--- config.mk ---
export PLATFORM = ihp-sg13g2
export DESIGN_NAME = row_driver
export DESIGN_NICKNAME = d
export VERILOG_FILES = /design/src/rtl/matrix_pkg.sv /design/src/rtl/blank_timer.sv /design/src/rtl/row_driver.sv
export SDC_FILE = /design/constraint.sdc
export NUM_CORES = 1
export LEC_CHECK = 0
export BUFFER_PORTS_ARGS = -buffer_cell sg13g2_buf_2
export CORE_UTILIZATION = 55
export DETAILED_ROUTE_END_ITERATION = 7
export PLACE_DENSITY_LB_ADDON = 0.3
export RECOVER_POWER = 25
export SYNTH_ARGS = -nofsm -noshare
export SYNTH_HDL_FRONTEND = slang
export SYNTH_SLANG_ARGS = --single-unit
--- constraint.sdc ---
create_clock -name i_clock -period 1.5 [get_ports i_clock]
set_clock_uncertainty 0.2 [all_clocks]
set_input_delay 0.225 -clock i_clock [delete_from_list [all_inputs] [get_ports i_clock]]
set_output_delay 0.225 -clock i_clock [all_outputs]
set_load 0.03 [all_outputs]
--- src/rtl/matrix_pkg.sv ---
// Shared constants, FSM encoding and helpers for the mirrored 5x7 LED matrix row side.
package matrix_pkg;

  localparam int ROWS_DEFAULT = 7;

  localparam logic [2:0] COL_OUTER  = 3'b100;
  localparam logic [2:0] COL_INNER  = 3'b010;
  localparam logic [2:0] COL_CENTRE = 3'b001;

  typedef enum logic [1:0] {
    ST_IDLE,
    ST_BLANK,
    ST_SHOW,
    ST_ERROR
  } row_state_t;

  // Image layout: [ROWS-1:0]=centre, [2*ROWS-1:ROWS]=inner, [3*ROWS-1:2*ROWS]=outer.
  function automatic logic [ROWS_DEFAULT-1:0] slice(
    input logic [3*ROWS_DEFAULT-1:0] img,
    input logic [2:0]                col
  );
    logic [ROWS_DEFAULT-1:0] result;
    result = '0;
    case (col)
      COL_OUTER:  result = img[2*ROWS_DEFAULT +: ROWS_DEFAULT];
      COL_INNER:  result = img[ROWS_DEFAULT +: ROWS_DEFAULT];
      COL_CENTRE: result = img[0 +: ROWS_DEFAULT];
      default:    result = '0;
    endcase
    return result;
  endfunction

  function automatic logic is_onehot3(input logic [2:0] v);
    logic result;
    case (v)
      3'b001, 3'b010, 3'b100: result = 1'b1;
      default:                result = 1'b0;
    endcase
    return result;
  endfunction

endpackage

--- src/rtl/blank_timer.sv ---
// Loadable down-counter that reports done once it has run down to zero.
module blank_timer #(
  parameter int BLANK_CYCLES = 2
) (
  input  logic i_clock,
  input  logic i_reset,
  input  logic i_load,
  input  logic i_en,
  output logic o_done
);

  localparam int CW       = (BLANK_CYCLES > 1) ? $clog2(BLANK_CYCLES) : 1;
  localparam int LOAD_INT = (BLANK_CYCLES > 0) ? BLANK_CYCLES - 1 : 0;
  localparam logic [CW-1:0] LOAD_VAL = CW'(LOAD_INT);

  logic [CW-1:0] r_cnt;

  // NOTE: state registers take non-blocking assignments so every flop samples pre-edge values.
  always_ff @(posedge i_clock) begin
    if (i_reset) begin
      r_cnt <= '0;
    end else if (i_load) begin
      r_cnt <= LOAD_VAL;
    end else if (i_en && (r_cnt != '0)) begin
      r_cnt <= r_cnt - CW'(1);
    end
  end

  assign o_done = (r_cnt == '0);

endmodule

--- src/rtl/row_driver.sv ---
// Row driver for the mirrored 5x7 matrix: follows the one-hot column select, double-buffers
// the image behind a valid/ready handshake and blanks rows after every column change.
module row_driver
  import matrix_pkg::*;
#(
  parameter int ROWS           = ROWS_DEFAULT,
  parameter int BLANK_CYCLES   = 2,
  parameter bit ROW_ACTIVE_LOW = 1'b0
) (
  input  logic              i_clock,
  input  logic              i_reset,
  input  logic [2:0]        i_col,
  input  logic [3*ROWS-1:0] i_img_data,
  input  logic              i_img_valid,
  output logic              o_img_ready,
  output logic [ROWS-1:0]   o_rows,
  output logic              o_frame_start,
  output logic              o_col_error
);

  localparam logic [ROWS-1:0] ROWS_OFF = {ROWS{ROW_ACTIVE_LOW}};

  logic [3*ROWS-1:0] r_active;
  logic [3*ROWS-1:0] r_pending;
  logic              r_pending_full;
  logic              r_img_ready;
  logic [2:0]        r_col_q;
  logic [ROWS-1:0]   r_rows;
  logic              r_frame_start;
  logic              r_col_error;
  row_state_t        r_state;

  logic              w_onehot;
  logic              w_change;
  logic              w_boundary;
  logic              w_xfer;
  logic              w_swap;
  logic              w_pending_full_next;
  logic [3*ROWS-1:0] w_active_next;
  logic [ROWS-1:0]   w_slice;
  logic [ROWS-1:0]   w_lit_rows;
  logic              w_timer_load;
  logic              w_timer_en;
  logic              w_blank_done;

  assign w_onehot   = is_onehot3(i_col);
  assign w_change   = (i_col != r_col_q);
  assign w_boundary = w_onehot && w_change && (i_col == COL_OUTER);
  assign w_xfer     = i_img_valid && r_img_ready;
  assign w_swap     = w_boundary && r_pending_full;

  // A transfer can never coincide with a swap: ready is low whenever pending is full.
  assign w_pending_full_next = w_xfer || (r_pending_full && !w_swap);

  // The new image must already feed the outer slice on the swap edge itself.
  assign w_active_next = w_swap ? r_pending : r_active;

  always_comb begin
    w_slice = '0;
    case (i_col)
      COL_OUTER:  w_slice = w_active_next[2*ROWS +: ROWS];
      COL_INNER:  w_slice = w_active_next[ROWS +: ROWS];
      COL_CENTRE: w_slice = w_active_next[0 +: ROWS];
      default:    w_slice = '0;
    endcase
  end

  assign w_lit_rows   = w_slice ^ ROWS_OFF;
  assign w_timer_load = w_onehot && w_change;
  assign w_timer_en   = (r_state == ST_BLANK);

  blank_timer #(
    .BLANK_CYCLES(BLANK_CYCLES)
  ) u_blank_timer (
    .i_clock (i_clock),
    .i_reset (i_reset),
    .i_load  (w_timer_load),
    .i_en    (w_timer_en),
    .o_done  (w_blank_done)
  );

  always_ff @(posedge i_clock) begin
    if (i_reset) begin
      // NOTE: image buffers are reset too, so a reset really discards both images.
      r_active       <= '0;
      r_pending      <= '0;
      r_pending_full <= 1'b0;
      r_img_ready    <= 1'b0;
      r_col_q        <= 3'b000;
      r_rows         <= ROWS_OFF;
      r_frame_start  <= 1'b0;
      r_col_error    <= 1'b0;
      r_state        <= ST_IDLE;
    end else begin
      r_col_q        <= i_col;
      r_frame_start  <= w_boundary;
      r_pending_full <= w_pending_full_next;
      r_img_ready    <= !w_pending_full_next;
      if (w_swap) begin
        r_active <= r_pending;
      end
      if (w_xfer) begin
        r_pending <= i_img_data;
      end

      if (!w_onehot) begin
        r_state     <= ST_ERROR;
        r_rows      <= ROWS_OFF;
        r_col_error <= 1'b1;
      end else begin
        r_col_error <= 1'b0;
        if (w_change) begin
          if (BLANK_CYCLES > 0) begin
            r_state <= ST_BLANK;
            r_rows  <= ROWS_OFF;
          end else begin
            r_state <= ST_SHOW;
            r_rows  <= w_lit_rows;
          end
        end else begin
          case (r_state)
            ST_BLANK: begin
              if (w_blank_done) begin
                r_state <= ST_SHOW;
                r_rows  <= w_lit_rows;
              end else begin
                r_rows  <= ROWS_OFF;
              end
            end
            ST_SHOW: begin
              r_rows <= w_lit_rows;
            end
            default: begin
              r_rows <= ROWS_OFF;
            end
          endcase
        end
      end
    end
  end

  assign o_img_ready   = r_img_ready;
  assign o_rows        = r_rows;
  assign o_frame_start = r_frame_start;
  assign o_col_error   = r_col_error;

endmodule

==> results.md, run 1 <==
Yosys:
- For this run, the number of Yosys warnings is 1.
- The share of synthesized area in the top cell type comes to 59.47%.
- The unique cell type count in the Yosys netlist is 25.
- Yosys attributes the largest share of cell area to sg13g2_dfrbpq_1, sg13g2_nand2_1, sg13g2_a21oi_1, sg13g2_buf_1, sg13g2_a221oi_1.
- The mux contribution to synthesized area is 0.3733%.
- The fraction of the mapped netlist area in simple logic gates is 19.78%.
- After Yosys synthesis, XOR and XNOR cells account for 0.8959% of the synthesized area.
- After technology mapping, the gate count stands at 290.
- The flop and latch count out of synthesis is 59.
- Summing the areas of all compound-gate instances in the mapped netlist gives 14.70% of the synthesized area.
- The cell taking the most area after synthesis is sg13g2_dfrbpq_1.
- For this run, the register share of the synthesized area comes to 59.47%.
- The synthesized netlist occupies a cell area of 4861 µm².
- By area, the combinational part of the netlist is dominated by simple AND/OR/NAND/NOR gates.
- The mean post-synth cell area is 16.76 µm².

Floorplanning:
- The number of I/O pins is 37.
- The initial utilization of the core area, before any placement, comes to 57.24%.
- The floorplan die height is 129.0 µm.
- The total area inside the core boundary comes to 8491 µm².
- The number of cell rows is 24.
- From left edge to right edge, the die measures 129.0 µm.
- The number of tap cells added at floorplan is 0.
- The die covers 16,640 µm².

Timing:
- The share of the clock period used by the worst path is 95.48%.
- Setup total negative slack on the finished layout was measured at 0 ns.
- The final hold violation count came to 0.
- The final number of max-transition violations is 0.
- For this run, the top clock speed supported by timing is 698.3 MHz.
- The shortest period the worst path allows is 1.432 ns.
- The max-fanout violation count is 1.
- At the pin with the least slew margin, the transition time is 0.2211 ns.
- Headroom to the max-slew limit came out at 91.18%.
- Setup repair after global routing left no endpoint under its margin.
- The number of setup violations in the final report is 0.

Critical path:
- The slowest stage of the critical path is the sg13g2_dlygate4sd3_1 cell.
- The signal on the critical path passes through dlygate4sd3_1 > buf_4 > nand2b_2 > buf_1 > or4_1 > buf_2 > nand2_1 > a21oi_1.
- Setup slack on the worst reg-to-reg path comes out at 0.12 ns.
- The worst setup path is launched from a primary input.
- The worst register-to-register path begins at o_img_ready.
- The worst endpoint data arrival time is 1.44 ns.
- STA classifies the critical path endpoint as a flip-flop.
- Together, buffers and inverters on the worst path number 4.
- The type of the worst setup path is in2reg.
- The maximum cell stage delay along the critical path is 0.36 ns.
- The required time of the critical path is 1.50 ns.
- On the critical path the largest part of the delay comes from buffers and inverters.
- Along the worst path, the maximum fanout reaches 8.
- In this run the critical register-to-register path is captured at r_pending[15].
- Measured in cells, the most critical reg-to-reg path has a length of 5.

Place:
- At the end of routability-driven placement, the weighted congestion stood at 0.4858.
- The final HPWL from detailed placement is 6525 µm.
- Once placement finished, the instance area stood at 5670 µm².
- The total of buffers placed on input and output ports is 36.

GRT:
- The global-route wire length before repair is 14,670 µm.
- The number of global-route vias before repair is 2,478.
- The number of antenna violations at the first check in global routing is 0.
- The maximum number of pins on one net before global-route repair is 17.
- Global routing used 8.076% of the available tracks.
- The remaining global-route overflow is 0.

Pwr:
- Across the VDD grid, the largest voltage drop is 0.004580 V.
- The power per unit of standard cell area is 558.6 nW/µm².
- For this design the static power due to leakage is 157.9 nW.

Worst hold path:
- The tightest min-delay check is of the in2reg type.
- The worst hold path passes through 4 cells.
- In this run the most critical hold path is launched from i_img_valid.
- The end point of the worst hold path is r_pending_full.

Clock network:
- At the later pin of the worst-skew pair, clock insertion delay measures 0.33 ns.
- The clock passes through at most 2 buffers.
- The tree is rooted in a sg13g2_buf_4.
- The clock-pin transition on the worst setup and hold timing paths is 0.03 ns.
- The clock net sink count is 59.
- Clock tree synthesis inserted a total of 17 buffers.
- TritonCTS built the clock tree.
- CTS built an H-tree with a depth of 4.

Run status:
- The checks that failed: fanout limit.
- The flow ran to the end, but the final reports show violations.

Job:
- Across the run, the number of max-cap violations was 0.

Cells and area:
- The number of fill cells in the layout is 383.
- The number of inserted diodes is 0.
- The library cells used most frequently in the layout, excluding fill and tap cells, are sg13g2_nand2_1, sg13g2_dfrbpq_1, sg13g2_tiehi.
- The most frequent standard cell in the layout excluding fill and tap cells is sg13g2_nand2_1.
- The growth of design area from synthesis to finish is 34.79%.
- The final design area excluding fillers is 6552 µm².
- Cells with a size suffix above 1 make up 12.44% of the layout.
- After the last flow step, the layout net total stands at 466.

Route:
- The number of nets with antenna violations after detailed routing is 0.
- Summed over all layers, the routed wires come to 8999 µm.
- The number of DRC violations after detailed routing is 0.
- The average wire length per cell after detail routing is 20.36 µm.
- The DRC marker count from the first detailed-route iteration is 105.
- After detailed routing, the number of vias per cell comes to 5.299.
- The via count is 2,342.
- The number of search-and-repair iterations in the first detailed-routing pass is 4.
## per-stage QoR
stage	worst slack (ns)	std cells	util, %	hold slack (ns)	power (W)
detailed placement	0.06195	390	66.77	0.07991	0.002376
finish	0.06787	442	77.16	0.04322	0.003660
floorplan	0.1625	348	-	0.07316	0.002317
CTS	0.01855	439	76.90	0.02921	0.003671
global placement	0.1212	390	66.77	0.07961	0.002371
global route	0.006648	442	77.16	0.04326	0.003784
## flip-flops by register name, indices dropped and copies added (netlist names), 2 cells and up
| signal | flops |
|---|---|
| o_rows | 7 |
| r_active | 21 |
| r_col_q | 3 |
| r_pending | 21 |
| r_state | 2 |
## timing repair
item	4_1_cts	5_1_grt
endpoints found under the hold margin	26	0
endpoints found under the setup margin	0	22
gates resized for setup	0	6
setup buffers	0	3
hold buffers	27	0
## per-layer routing
layer   share of wire [%]  global-route usage [%]  routed length, µm
Metal5                  0                       0                  0
Metal4                1.8                 0.08618                164
Metal3                 42                   12.74               3812
Metal2                 56                   20.37               5022
## Yosys cell counts (all sizes together)
master / n
nor4: 1
nor3: 2
nor2b: 9
inv: 10
a221oi: 7
nand2b: 2
tiehi: 1
nand4: 1
or2: 8
a22oi: 8
nand2: 87
nand3b: 1
o21ai: 5
and2: 1
xor2: 3
dfrbpq: 59
or3: 1
nor2: 7
a21oi: 53
buf: 22
or4: 1
mux2: 1
## how the worst max path moves through the flow
| stage | startpoint | to | slack [ns] | cells after the start |
|---|---|---|---|---|
| 2_1_floorplan | i_col[2] | o_rows[1] | 0.16 | 6 |
| 3_3_place_gp | i_col[1] | r_active[9] | 0.12 | 7 |
| 3_5_place_dp | i_col[1] | r_active[8] | 0.06 | 7 |
| 4_1_cts | i_col[1] | r_active[8] | 0.02 | 8 |
| 5_1_grt | i_col[2] | o_rows[1] | 0.007 | 8 |
| 6_report | i_col[1] | r_active[2] | 0.07 | 8 |
## worst register-to-register path: cells and delay by family (launching register included)
kind            cells  stage delay, ns
flops               1            0.20
simple gates        2            0.26
compound gates      1            0.07
buf+inv             2            0.53
## power by group
part	internal (W)	switching, W
clock	0.000811	0.000442
sequential	0.00218	0.0000186
combinational	0.000100	0.000108
## cell type report
| type | count | area [µm²] | area share (%) |
|---|---|---|---|
| Clock buffer | 17 | 391.9 | 5.982 |
| Sequential cell | 59 | 2890 | 44.12 |
| Timing Repair Buffer | 94 | 1012 | 15.45 |
| Clock inverter | 5 | 27.22 | 0.4154 |
| Multi-Input combinational cell | 198 | 1747 | 26.67 |
| Tie cell | 59 | 428.2 | 6.536 |
| Inverter | 10 | 54.43 | 0.8308 |
## logic make-up (layout without fill, tap and decap cells)
family	count (synthesis)	after routing
AOI/OAI and AO/OA	73	73
xor gates and xnor gates	3	3
buffers and inverters	32	126
DFF	59	59
muxes	1	1
other	1	59
and+or+nand+nor	121	121
No activity file was read; power rests on OpenSTA's default activity.
==> run 2, diff against run 1 <==
--- a/config.mk
+++ b/config.mk
@@ -6,6 +6,7 @@
 export NUM_CORES = 1
 export LEC_CHECK = 0
 export BUFFER_PORTS_ARGS = -buffer_cell sg13g2_buf_2
+export CORE_ASPECT_RATIO = 0.6
 export CORE_UTILIZATION = 55
 export DETAILED_ROUTE_END_ITERATION = 7
 export PLACE_DENSITY_LB_ADDON = 0.3
==> results.md, run 2 (synthesized netlist as in run 1, its figures left out) <==
Timing:
- The final worst hold slack came to 0.07337 ns (+0.03016 ns).
- The peak clock frequency supported by timing is 692.6 MHz (-0.81%).
- The share of the clock period used by the worst path is 96.25% (+0.78 points).
- The headroom to the max-slew limit is 91.69% (+0.51 points).
- The final number of max-transition violations is 0 (unchanged).
- The final worst-path setup slack is 0.05623 ns (-0.01164 ns).
- The worst-margin pin slew is 0.2083 ns (-0.01281 ns).
- The final hold violation count is 0 (unchanged).
- The shortest period the worst path allows is 1.444 ns (+0.01164 ns).
- The max-fanout violation count is 1 (unchanged).
- The number of setup violations in the final report is 0 (unchanged).

Critical path:
- The signal on the critical path passes through dlygate4sd3_1 > buf_2 > nand2b_1 > nor4_2 > buf_1 > buf_1 > nand2_1 > a21oi_1.
- The cell with the biggest individual delay on the critical path is sg13g2_dlygate4sd3_1.
- The most used cell along the critical path is sg13g2_buf_1.
- The worst endpoint data arrival time was 1.44 ns (about the same).
- On the critical path the largest part of the delay comes from buffers and inverters.
- The required time of the critical path is 1.50 ns (about the same).
- The count of buffering cells on the critical path with inverters included is 4 (unchanged).
- The maximum fanout along the worst path is 7 (-1).
- The critical path endpoint category is a flip-flop.
- The maximum cell stage delay along the critical path is 0.35 ns (about the same).
- The setup path with the least slack is of type in2reg.
- The element type at the critical path start is a primary input.

Place:
- The final HPWL from detailed placement is 6769 µm (+3.7%).
- The cell area reported after detailed placement was 5674 µm² (about the same).
- The placement-stage worst setup slack is 0.06463 ns (+0.002684 ns).
- The routability congestion estimate is 0.4932 (+1.5%).
- The total of buffers placed on input and output ports is 36 (unchanged).

Clock network:
- The total CTS buffers is 17 (unchanged).
- The insertion delay to the later sink of the worst-skew pair is 0.32 ns (about the same).
- The clock tree buffer depth came to 2 (unchanged).
- The clock tree from TritonCTS is built.
- The clock-pin transition on the worst setup and hold timing paths is 0.03 ns (about the same).
- In this run the clock root is driven by a sg13g2_buf_4.
- The clock net sink count is 59 (unchanged).
- The H-tree depth is 4 (unchanged).

Route:
- The DRC marker count from the first detailed-route iteration was 185 (+76%).
- The number of search-and-repair iterations in the first detailed-routing pass was 4 (unchanged).
- The via count is 2,426 (+3.6%).
- The number of nets with antenna violations after detailed routing is 0 (unchanged).
- The post-detailed-routing wire length is 9737 µm (+8.2%).
- The number of DRC violations after detailed routing was 0 (unchanged).
- The average wire length per cell after detail routing is 21.88 µm (+7.5%).
- The per-cell via count in the routed design is 5.452 (+2.9%).

GRT:
- The maximum number of pins on one net before global-route repair is 17 (unchanged).
- The Metal4 capacity usage during global routing was 0.08535% (-0.00083 points).
- The overall routing resource usage is 8.495% (+0.42 points).
- The global-route wire length before repair was 15,510 µm (+5.7%).
- The remaining global-route overflow is 0 (unchanged).
- The Metal2 layer usage reported by global route was 20.74% (+0.37 points).
- The peak-usage layer in the global routing report is Metal2.
- The Metal3 track utilization from global routing is 14.05% (+1.3 points).
- The number of global-route vias before repair is 2,514 (+1.5%).
- The number of antenna violations at the first check in global routing is 0 (unchanged).

Cells and area:
- The number of nets at the end of the flow is 469 (+0.64%).
- The layout cell share with drive strength beyond 1 is 11.91% (-0.53 points).
- The final design area excluding fillers is 6523 µm² (-0.44%).
- Leaving out fill and tap cells, the most frequent cell in the layout is sg13g2_nand2_1.
- The number of fill cells in the layout is 343 (-10%).
- The number of inserted diodes is 0 (unchanged).
- The library cells used most frequently in the layout, excluding fill and tap cells, are sg13g2_nand2_1, sg13g2_dfrbpq_1, sg13g2_tiehi.
- The share of the core filled with cells is 79.25% (+2.1 points).
- Compared with the post-synthesis result, the final layout area differs by 34.19%.

Worst hold path:
- The worst hold path class is in2reg.

Floorplanning:
- The initial standard-cell utilization of the core is 59.06% (+1.8 points).
- The core region area was 8230 µm² (-3.1%).
- The number of tap cells added at floorplan is 0 (unchanged).
- The number of cell rows is 18 (-25%).
- The die width is 156.4 µm (+21%).
- The floorplan die height is 107.8 µm (-16%).
- The floorplan die area is 16,860 µm² (+1.3%).
- The number of I/O pins is 37 (unchanged).

Run status:
- The checks that failed: fanout limit.
- The flow ran to the end, but the final reports show violations.

Pwr:
- The static leakage is 147.5 nW (-6.6%).
- The worst supply voltage drop on vdd is 0.009990 V (+120%).
- The power per unit of standard cell area is 563.7 nW/µm² (+0.92%).

Job:
- The reported max-cap violation count is 0 (unchanged).
[run 2: what timing repair did]
item,CTS,global route
hold buffers,25,0
endpoints found under the hold margin,27,0
resized for setup,0,4
endpoints found under the setup margin,0,23
setup buffers,0,4
[run 2: final timing paths]
check | endpoint | slack [ns] | startpoint | cells after the start
max | r_active[10] | 0.06 | i_col[2] | 8
min | r_pending[19] | 0.07 | i_img_valid | 4
max reg2reg | r_active[15] | 0.10 | r_col_q[2] | 6
min reg2reg | r_active[9] | 0.10 | r_pending[9] | 2
[run 2: worst reg2reg max path, delay by kind of cell, from the launching register on]
| kind | cells | stage delay [ns] |
|---|---|---|
| simple gates | 4 | 0.58 |
| buf+inv | 1 | 0.18 |
| compound gates | 1 | 0.09 |
| flops | 1 | 0.21 |
[run 2: stage by stage]
step	cells	power (W)	setup TNS, ns
final	445	0.003677	0
after global routing	445	0.003783	-0.0002518
after CTS	441	0.003683	0
after detailed placement	394	0.002379	0
after global placement	394	0.002376	0
after floorplan	348	0.002317	0
[run 2: cell type report]
class	instances	area (µm²)	area share [%]
clock buffers	17	391.9	6.008
clock inverters	5	27.22	0.4172
inverters	10	54.43	0.8345
multi-input cells	198	1742	26.70
flip-flops and latches	59	2890	44.31
tie cells	59	428.2	6.565
repair buffers	97	988.8	15.16
[run 2: where the power goes]
group	switching (W)	internal [W]
Combinational	0.000113	0.0000968
Sequential	0.0000201	0.00218
Clock	0.000457	0.000811
[run 2: per-layer routing]
metal | wire length, µm | vias up
Metal5 | 0 | -
Metal4 | 453 | 0
Metal3 | 4569 | 83
Metal2 | 4714 | 1084
Metal1 | - | 1259
==> run 3, diff against run 2 <==
--- a/config.mk
+++ b/config.mk
@@ -5,12 +5,14 @@
 export SDC_FILE = /design/constraint.sdc
 export NUM_CORES = 1
 export LEC_CHECK = 0
-export BUFFER_PORTS_ARGS = -buffer_cell sg13g2_buf_2
+export ABC_AREA = 1
 export CORE_ASPECT_RATIO = 0.6
 export CORE_UTILIZATION = 55
 export DETAILED_ROUTE_END_ITERATION = 7
+export DONT_BUFFER_PORTS = 1
 export PLACE_DENSITY_LB_ADDON = 0.3
 export RECOVER_POWER = 25
+export SETUP_SLACK_MARGIN = 0.02
 export SYNTH_ARGS = -nofsm -noshare
 export SYNTH_HDL_FRONTEND = slang
 export SYNTH_SLANG_ARGS = --single-unit
==> results.md, run 3 <==
Pwr:
- The internal power component is 0.003113 W (+0.84%).
- The overall power of the completed layout is 0.003696 W (+0.52%).
- The static leakage is 196.0 nW (+33%).
- The switching share of power is 15.77% (-0.26 points).
- The combinational share of power is 5.9% (+0.2 points).
- The share of total power in the clock network is 33.9% (-0.6 points).
- The worst supply voltage drop on vdd came to 0.008499 V (-15%).
- The share of power burned in registers is 60.2% (+0.4 points).
- The power per unit of standard cell area came to 576.0 nW/µm² (+2.2%).
- The net switching power of the design is 0.0005829 W (-1.1%).

Timing:
- The worst-margin pin slew is 0.2235 ns (+0.01516 ns).
- Setup repair after global routing left no endpoint under its margin.
- The share of the clock period used by the worst path is 93.23% (-3.0 points).
- The shortest period the worst path allows is 1.398 ns (-0.04529 ns).
- The max-fanout violation count was 1 (unchanged).
- The headroom to the max-slew limit was 91.09% (-0.60 points).
- The final hold violation count is 0 (unchanged).
- The number of setup violations in the final report was 0 (unchanged).
- The peak clock frequency supported by timing came to 715.1 MHz (+3.2%).
- The final worst hold slack came to 0.01315 ns (-0.06023 ns).
- The final number of max-transition violations came to 0 (unchanged).
- The aggregate negative setup slack is 0 ns (unchanged).

Yosys:
- The number of warnings printed during yosys synthesis is 1 (unchanged).
- The share of the synthesized area in the top cell type is 58.01% (-1.5 points).
- The share of the yosys chip area belonging to registers was 58.01% (-1.5 points).
- In the post-synthesis netlist, the biggest area contributors are sg13g2_dfrbpq_1, sg13g2_and3_1, sg13g2_o21ai_1, sg13g2_nand3_1, sg13g2_a21oi_1.
- By count the netlist is led by sg13g2_dfrbpq_1, sg13g2_inv_1, sg13g2_o21ai_1.
- The cell count after synthesis is 282 (-2.8%).
- The flop and latch count out of synthesis is 59 (unchanged).
- The mean post-synth cell area came to 17.67 µm² (+5.4%).
- The unique cell type count in the Yosys netlist was 24 (-4.0%).
- The synthesized design spends more area on one cell type than any other, namely sg13g2_dfrbpq_1.
- The prevailing post-synth register cell is sg13g2_dfrbpq_1.
- The most used standard cell by instance count after synthesis is sg13g2_dfrbpq_1.
- The cell area after synthesis is 4982 µm² (+2.5%).

Floorplanning:
- The number of I/O pins is 37 (unchanged).
- The initial standard-cell utilization of the core came to 56.68% (-2.4 points).
- The core region area is 8791 µm² (+6.8%).
- The die width is 157.9 µm (+0.97%).
- The floorplan die area is 17,170 µm² (+1.8%).
- The number of tap cells added at floorplan is 0 (unchanged).
- The number of cell rows came to 19 (+1).
- The floorplan die height came to 108.7 µm (+0.84%).

Worst hold path:
- The path with the worst hold slack has its endpoint at r_pending[0].
- The hold path depth is 4 (unchanged).
- The worst hold path belongs to the class in2reg.
- The startpoint of the tightest hold check path is i_img_valid.

GRT:
- The number of global-route vias before repair is 2,351 (-6.5%).
- The overall routing resource usage was 7.693% (-0.80 points).
- The global-route wire length before repair was 14,560 µm (-6.1%).
- The remaining global-route overflow is 0 (unchanged).
- The maximum number of pins on one net before global-route repair is 17 (unchanged).
- The number of antenna violations at the first check in global routing was 0 (unchanged).

Critical path:
- STA classifies the critical path startpoint as a flip-flop.
- The capture instance of the worst register-to-register path is r_state[0].
- The required time of the critical path is 1.51 ns (about the same).
- The worst endpoint data arrival time is 1.40 ns (-0.04 ns).
- The launch point of the worst reg-to-reg path is r_col_q[1].
- The type of the worst setup path is reg2reg.
- The logic depth of the worst register-to-register path came to 6 (unchanged).
- The maximum fanout along the worst path is 4 (-3).
- STA classifies the critical path endpoint as a flip-flop.
- The reg2reg setup slack is 0.10 ns (about the same).

Job:
- The reported max-cap violation count is 0 (unchanged).

Clock network:
- The total CTS buffers is 17 (unchanged).
- The clock-pin transition on the worst setup and hold timing paths is 0.03 ns (about the same).
- The clock tree buffer depth is 2 (unchanged).
- The clock net sink count is 59 (unchanged).
- The root buffer cell is sg13g2_buf_4.
- The insertion delay to the later sink of the worst-skew pair is 0.33 ns (about the same).
- The H-tree depth came to 4 (unchanged).
- TritonCTS built the clock tree.

Route:
- The DRC marker count from the first detailed-route iteration is 80 (-57%).
- The via count was 2,193 (-9.6%).
- The Metal3 wire length is 4387 µm (-4.0%).
- The length of routed Metal4 wiring is 252 µm (-44%).
- The average wire length per cell after detail routing was 22.00 µm (+0.56%).
- The post-detailed-routing wire length is 8977 µm (-7.8%).
- The number of DRC violations after detailed routing is 0 (unchanged).
- The number of nets with antenna violations after detailed routing was 0 (unchanged).
- The wire length on Metal2 is 4337 µm (-8.0%).
- The number of search-and-repair iterations in the first detailed-routing pass is 4 (unchanged).
- The per-cell via count in the routed design was 5.375 (-1.4%).

Cells and area:
- The number of inserted diodes came to 0 (unchanged).
- In the layout the commonest cells are sg13g2_dfrbpq_1, sg13g2_tiehi, sg13g2_inv_1.
- The final design area excluding fillers is 6418 µm² (-1.6%).
- The layout cell share with drive strength beyond 1 is 10.05% (-1.9 points).
- The growth of design area from synthesis to finish is 28.81%.
- The number of nets at the end of the flow is 432 (-7.9%).

Place:
- The routability congestion estimate is 0.5202 (+5.5%).
- The total of buffers placed on input and output ports was 0 (-100%).
- The cell area reported after detailed placement is 5476 µm² (-3.5%).
- The final HPWL from detailed placement is 6654 µm (-1.7%).

Run status:
- The flow ran to the end, but the final reports show violations.
- The final reports fail on fanout limit.
[run 3: cell count changes in the layout (fill, tap and decap cells not counted), moves of 13 or more]
cell,before,now
sg13g2_nand3_1,0,23
sg13g2_nand2_1,87,17
sg13g2_buf_1,40,23
sg13g2_nand4_1,1,14
sg13g2_a21oi_1,53,22
sg13g2_o21ai_1,5,24
sg13g2_buf_2,32,6
sg13g2_and3_1,0,21
sg13g2_inv_1,15,33
[run 3: layout make-up]
| type | instances | area, µm² |
|---|---|---|
| Tie cell | 59 | 428.2 |
| Fill cell | 370 | 2373 |
| Inverter | 29 | 159.7 |
| Clock buffer | 17 | 391.9 |
| Clock inverter | 5 | 27.22 |
| Multi-Input combinational cell | 176 | 1744 |
| Timing Repair Buffer | 63 | 776.6 |
| Sequential cell | 59 | 2890 |
[run 3: worst max path at each step]
| stage | to | slack, ns | from | cells after the start |
|---|---|---|---|---|
| after global placement | o_rows[2] | 0.05 | i_col[1] | 10 |
| after floorplan | o_rows[0] | 0.24 | i_col[1] | 11 |
| final | r_state[0] | 0.10 | r_col_q[1] | 6 |
| after CTS | o_rows[2] | 0.04 | i_col[1] | 10 |
| after global routing | o_rows[1] | 0.03 | r_col_q[2] | 10 |
| after detailed placement | o_rows[3] | 0.03 | i_col[1] | 9 |
[run 3: cells by family after synthesis]
logic type	count (synthesis)	synth area share (%)
and+or+nand+nor	126	25.67
DFF	59	58.01
buffers and inverters	46	6.701
other	1	0.1457
xor gates and xnor gates	3	0.8740
AOI/OAI and AO/OA	47	8.594
[run 3: power by group through the flow]
stage               combinational (W)  sequential [W]  clock [W]
finish                       0.000219         0.00223    0.00125
global route                 0.000244         0.00223    0.00135
CTS                          0.000209         0.00223    0.00127
detailed placement           0.000159         0.00225          0
global placement             0.000153         0.00225          0
floorplan                    0.000119         0.00224          0
[run 3: per-stage QoR]
step           cells  setup WS [ns]  util, %
2_1_floorplan    340         0.2436        -
3_3_place_gp     352        0.05454    62.29
3_5_place_dp     352        0.03223    62.29
4_1_cts          404        0.04009    72.63
5_1_grt          408        0.02926    73.00
6_report         408         0.1015    73.00
[run 3: repair_timing]
action | in CTS | in global routing
endpoints found under the setup margin | 0 | 18
gates resized for setup | 0 | 6
hold buffers | 30 | 0
hold endpoints to repair | 32 | 0
setup buffers | 0 | 3
[run 3: worst max-delay path, stage by stage, from the launching register on]
cell and delay [ns]:
sg13g2_dfrbpq_1 0.18, sg13g2_xnor2_1 0.10, sg13g2_nand3_1 0.15, sg13g2_buf_1 0.10, sg13g2_nor3_1 0.12, sg13g2_dlygate4sd3_1 0.41, sg13g2_nor2_1 0.03
[run 3: routing by layer]
layer	part of all wire, %	vias up	global-route usage [%]
Metal5	0	-	0
Metal2	48	954	16.91
Metal1	-	1183	-
Metal4	2.8	0	0.1291
Metal3	49	56	13.97
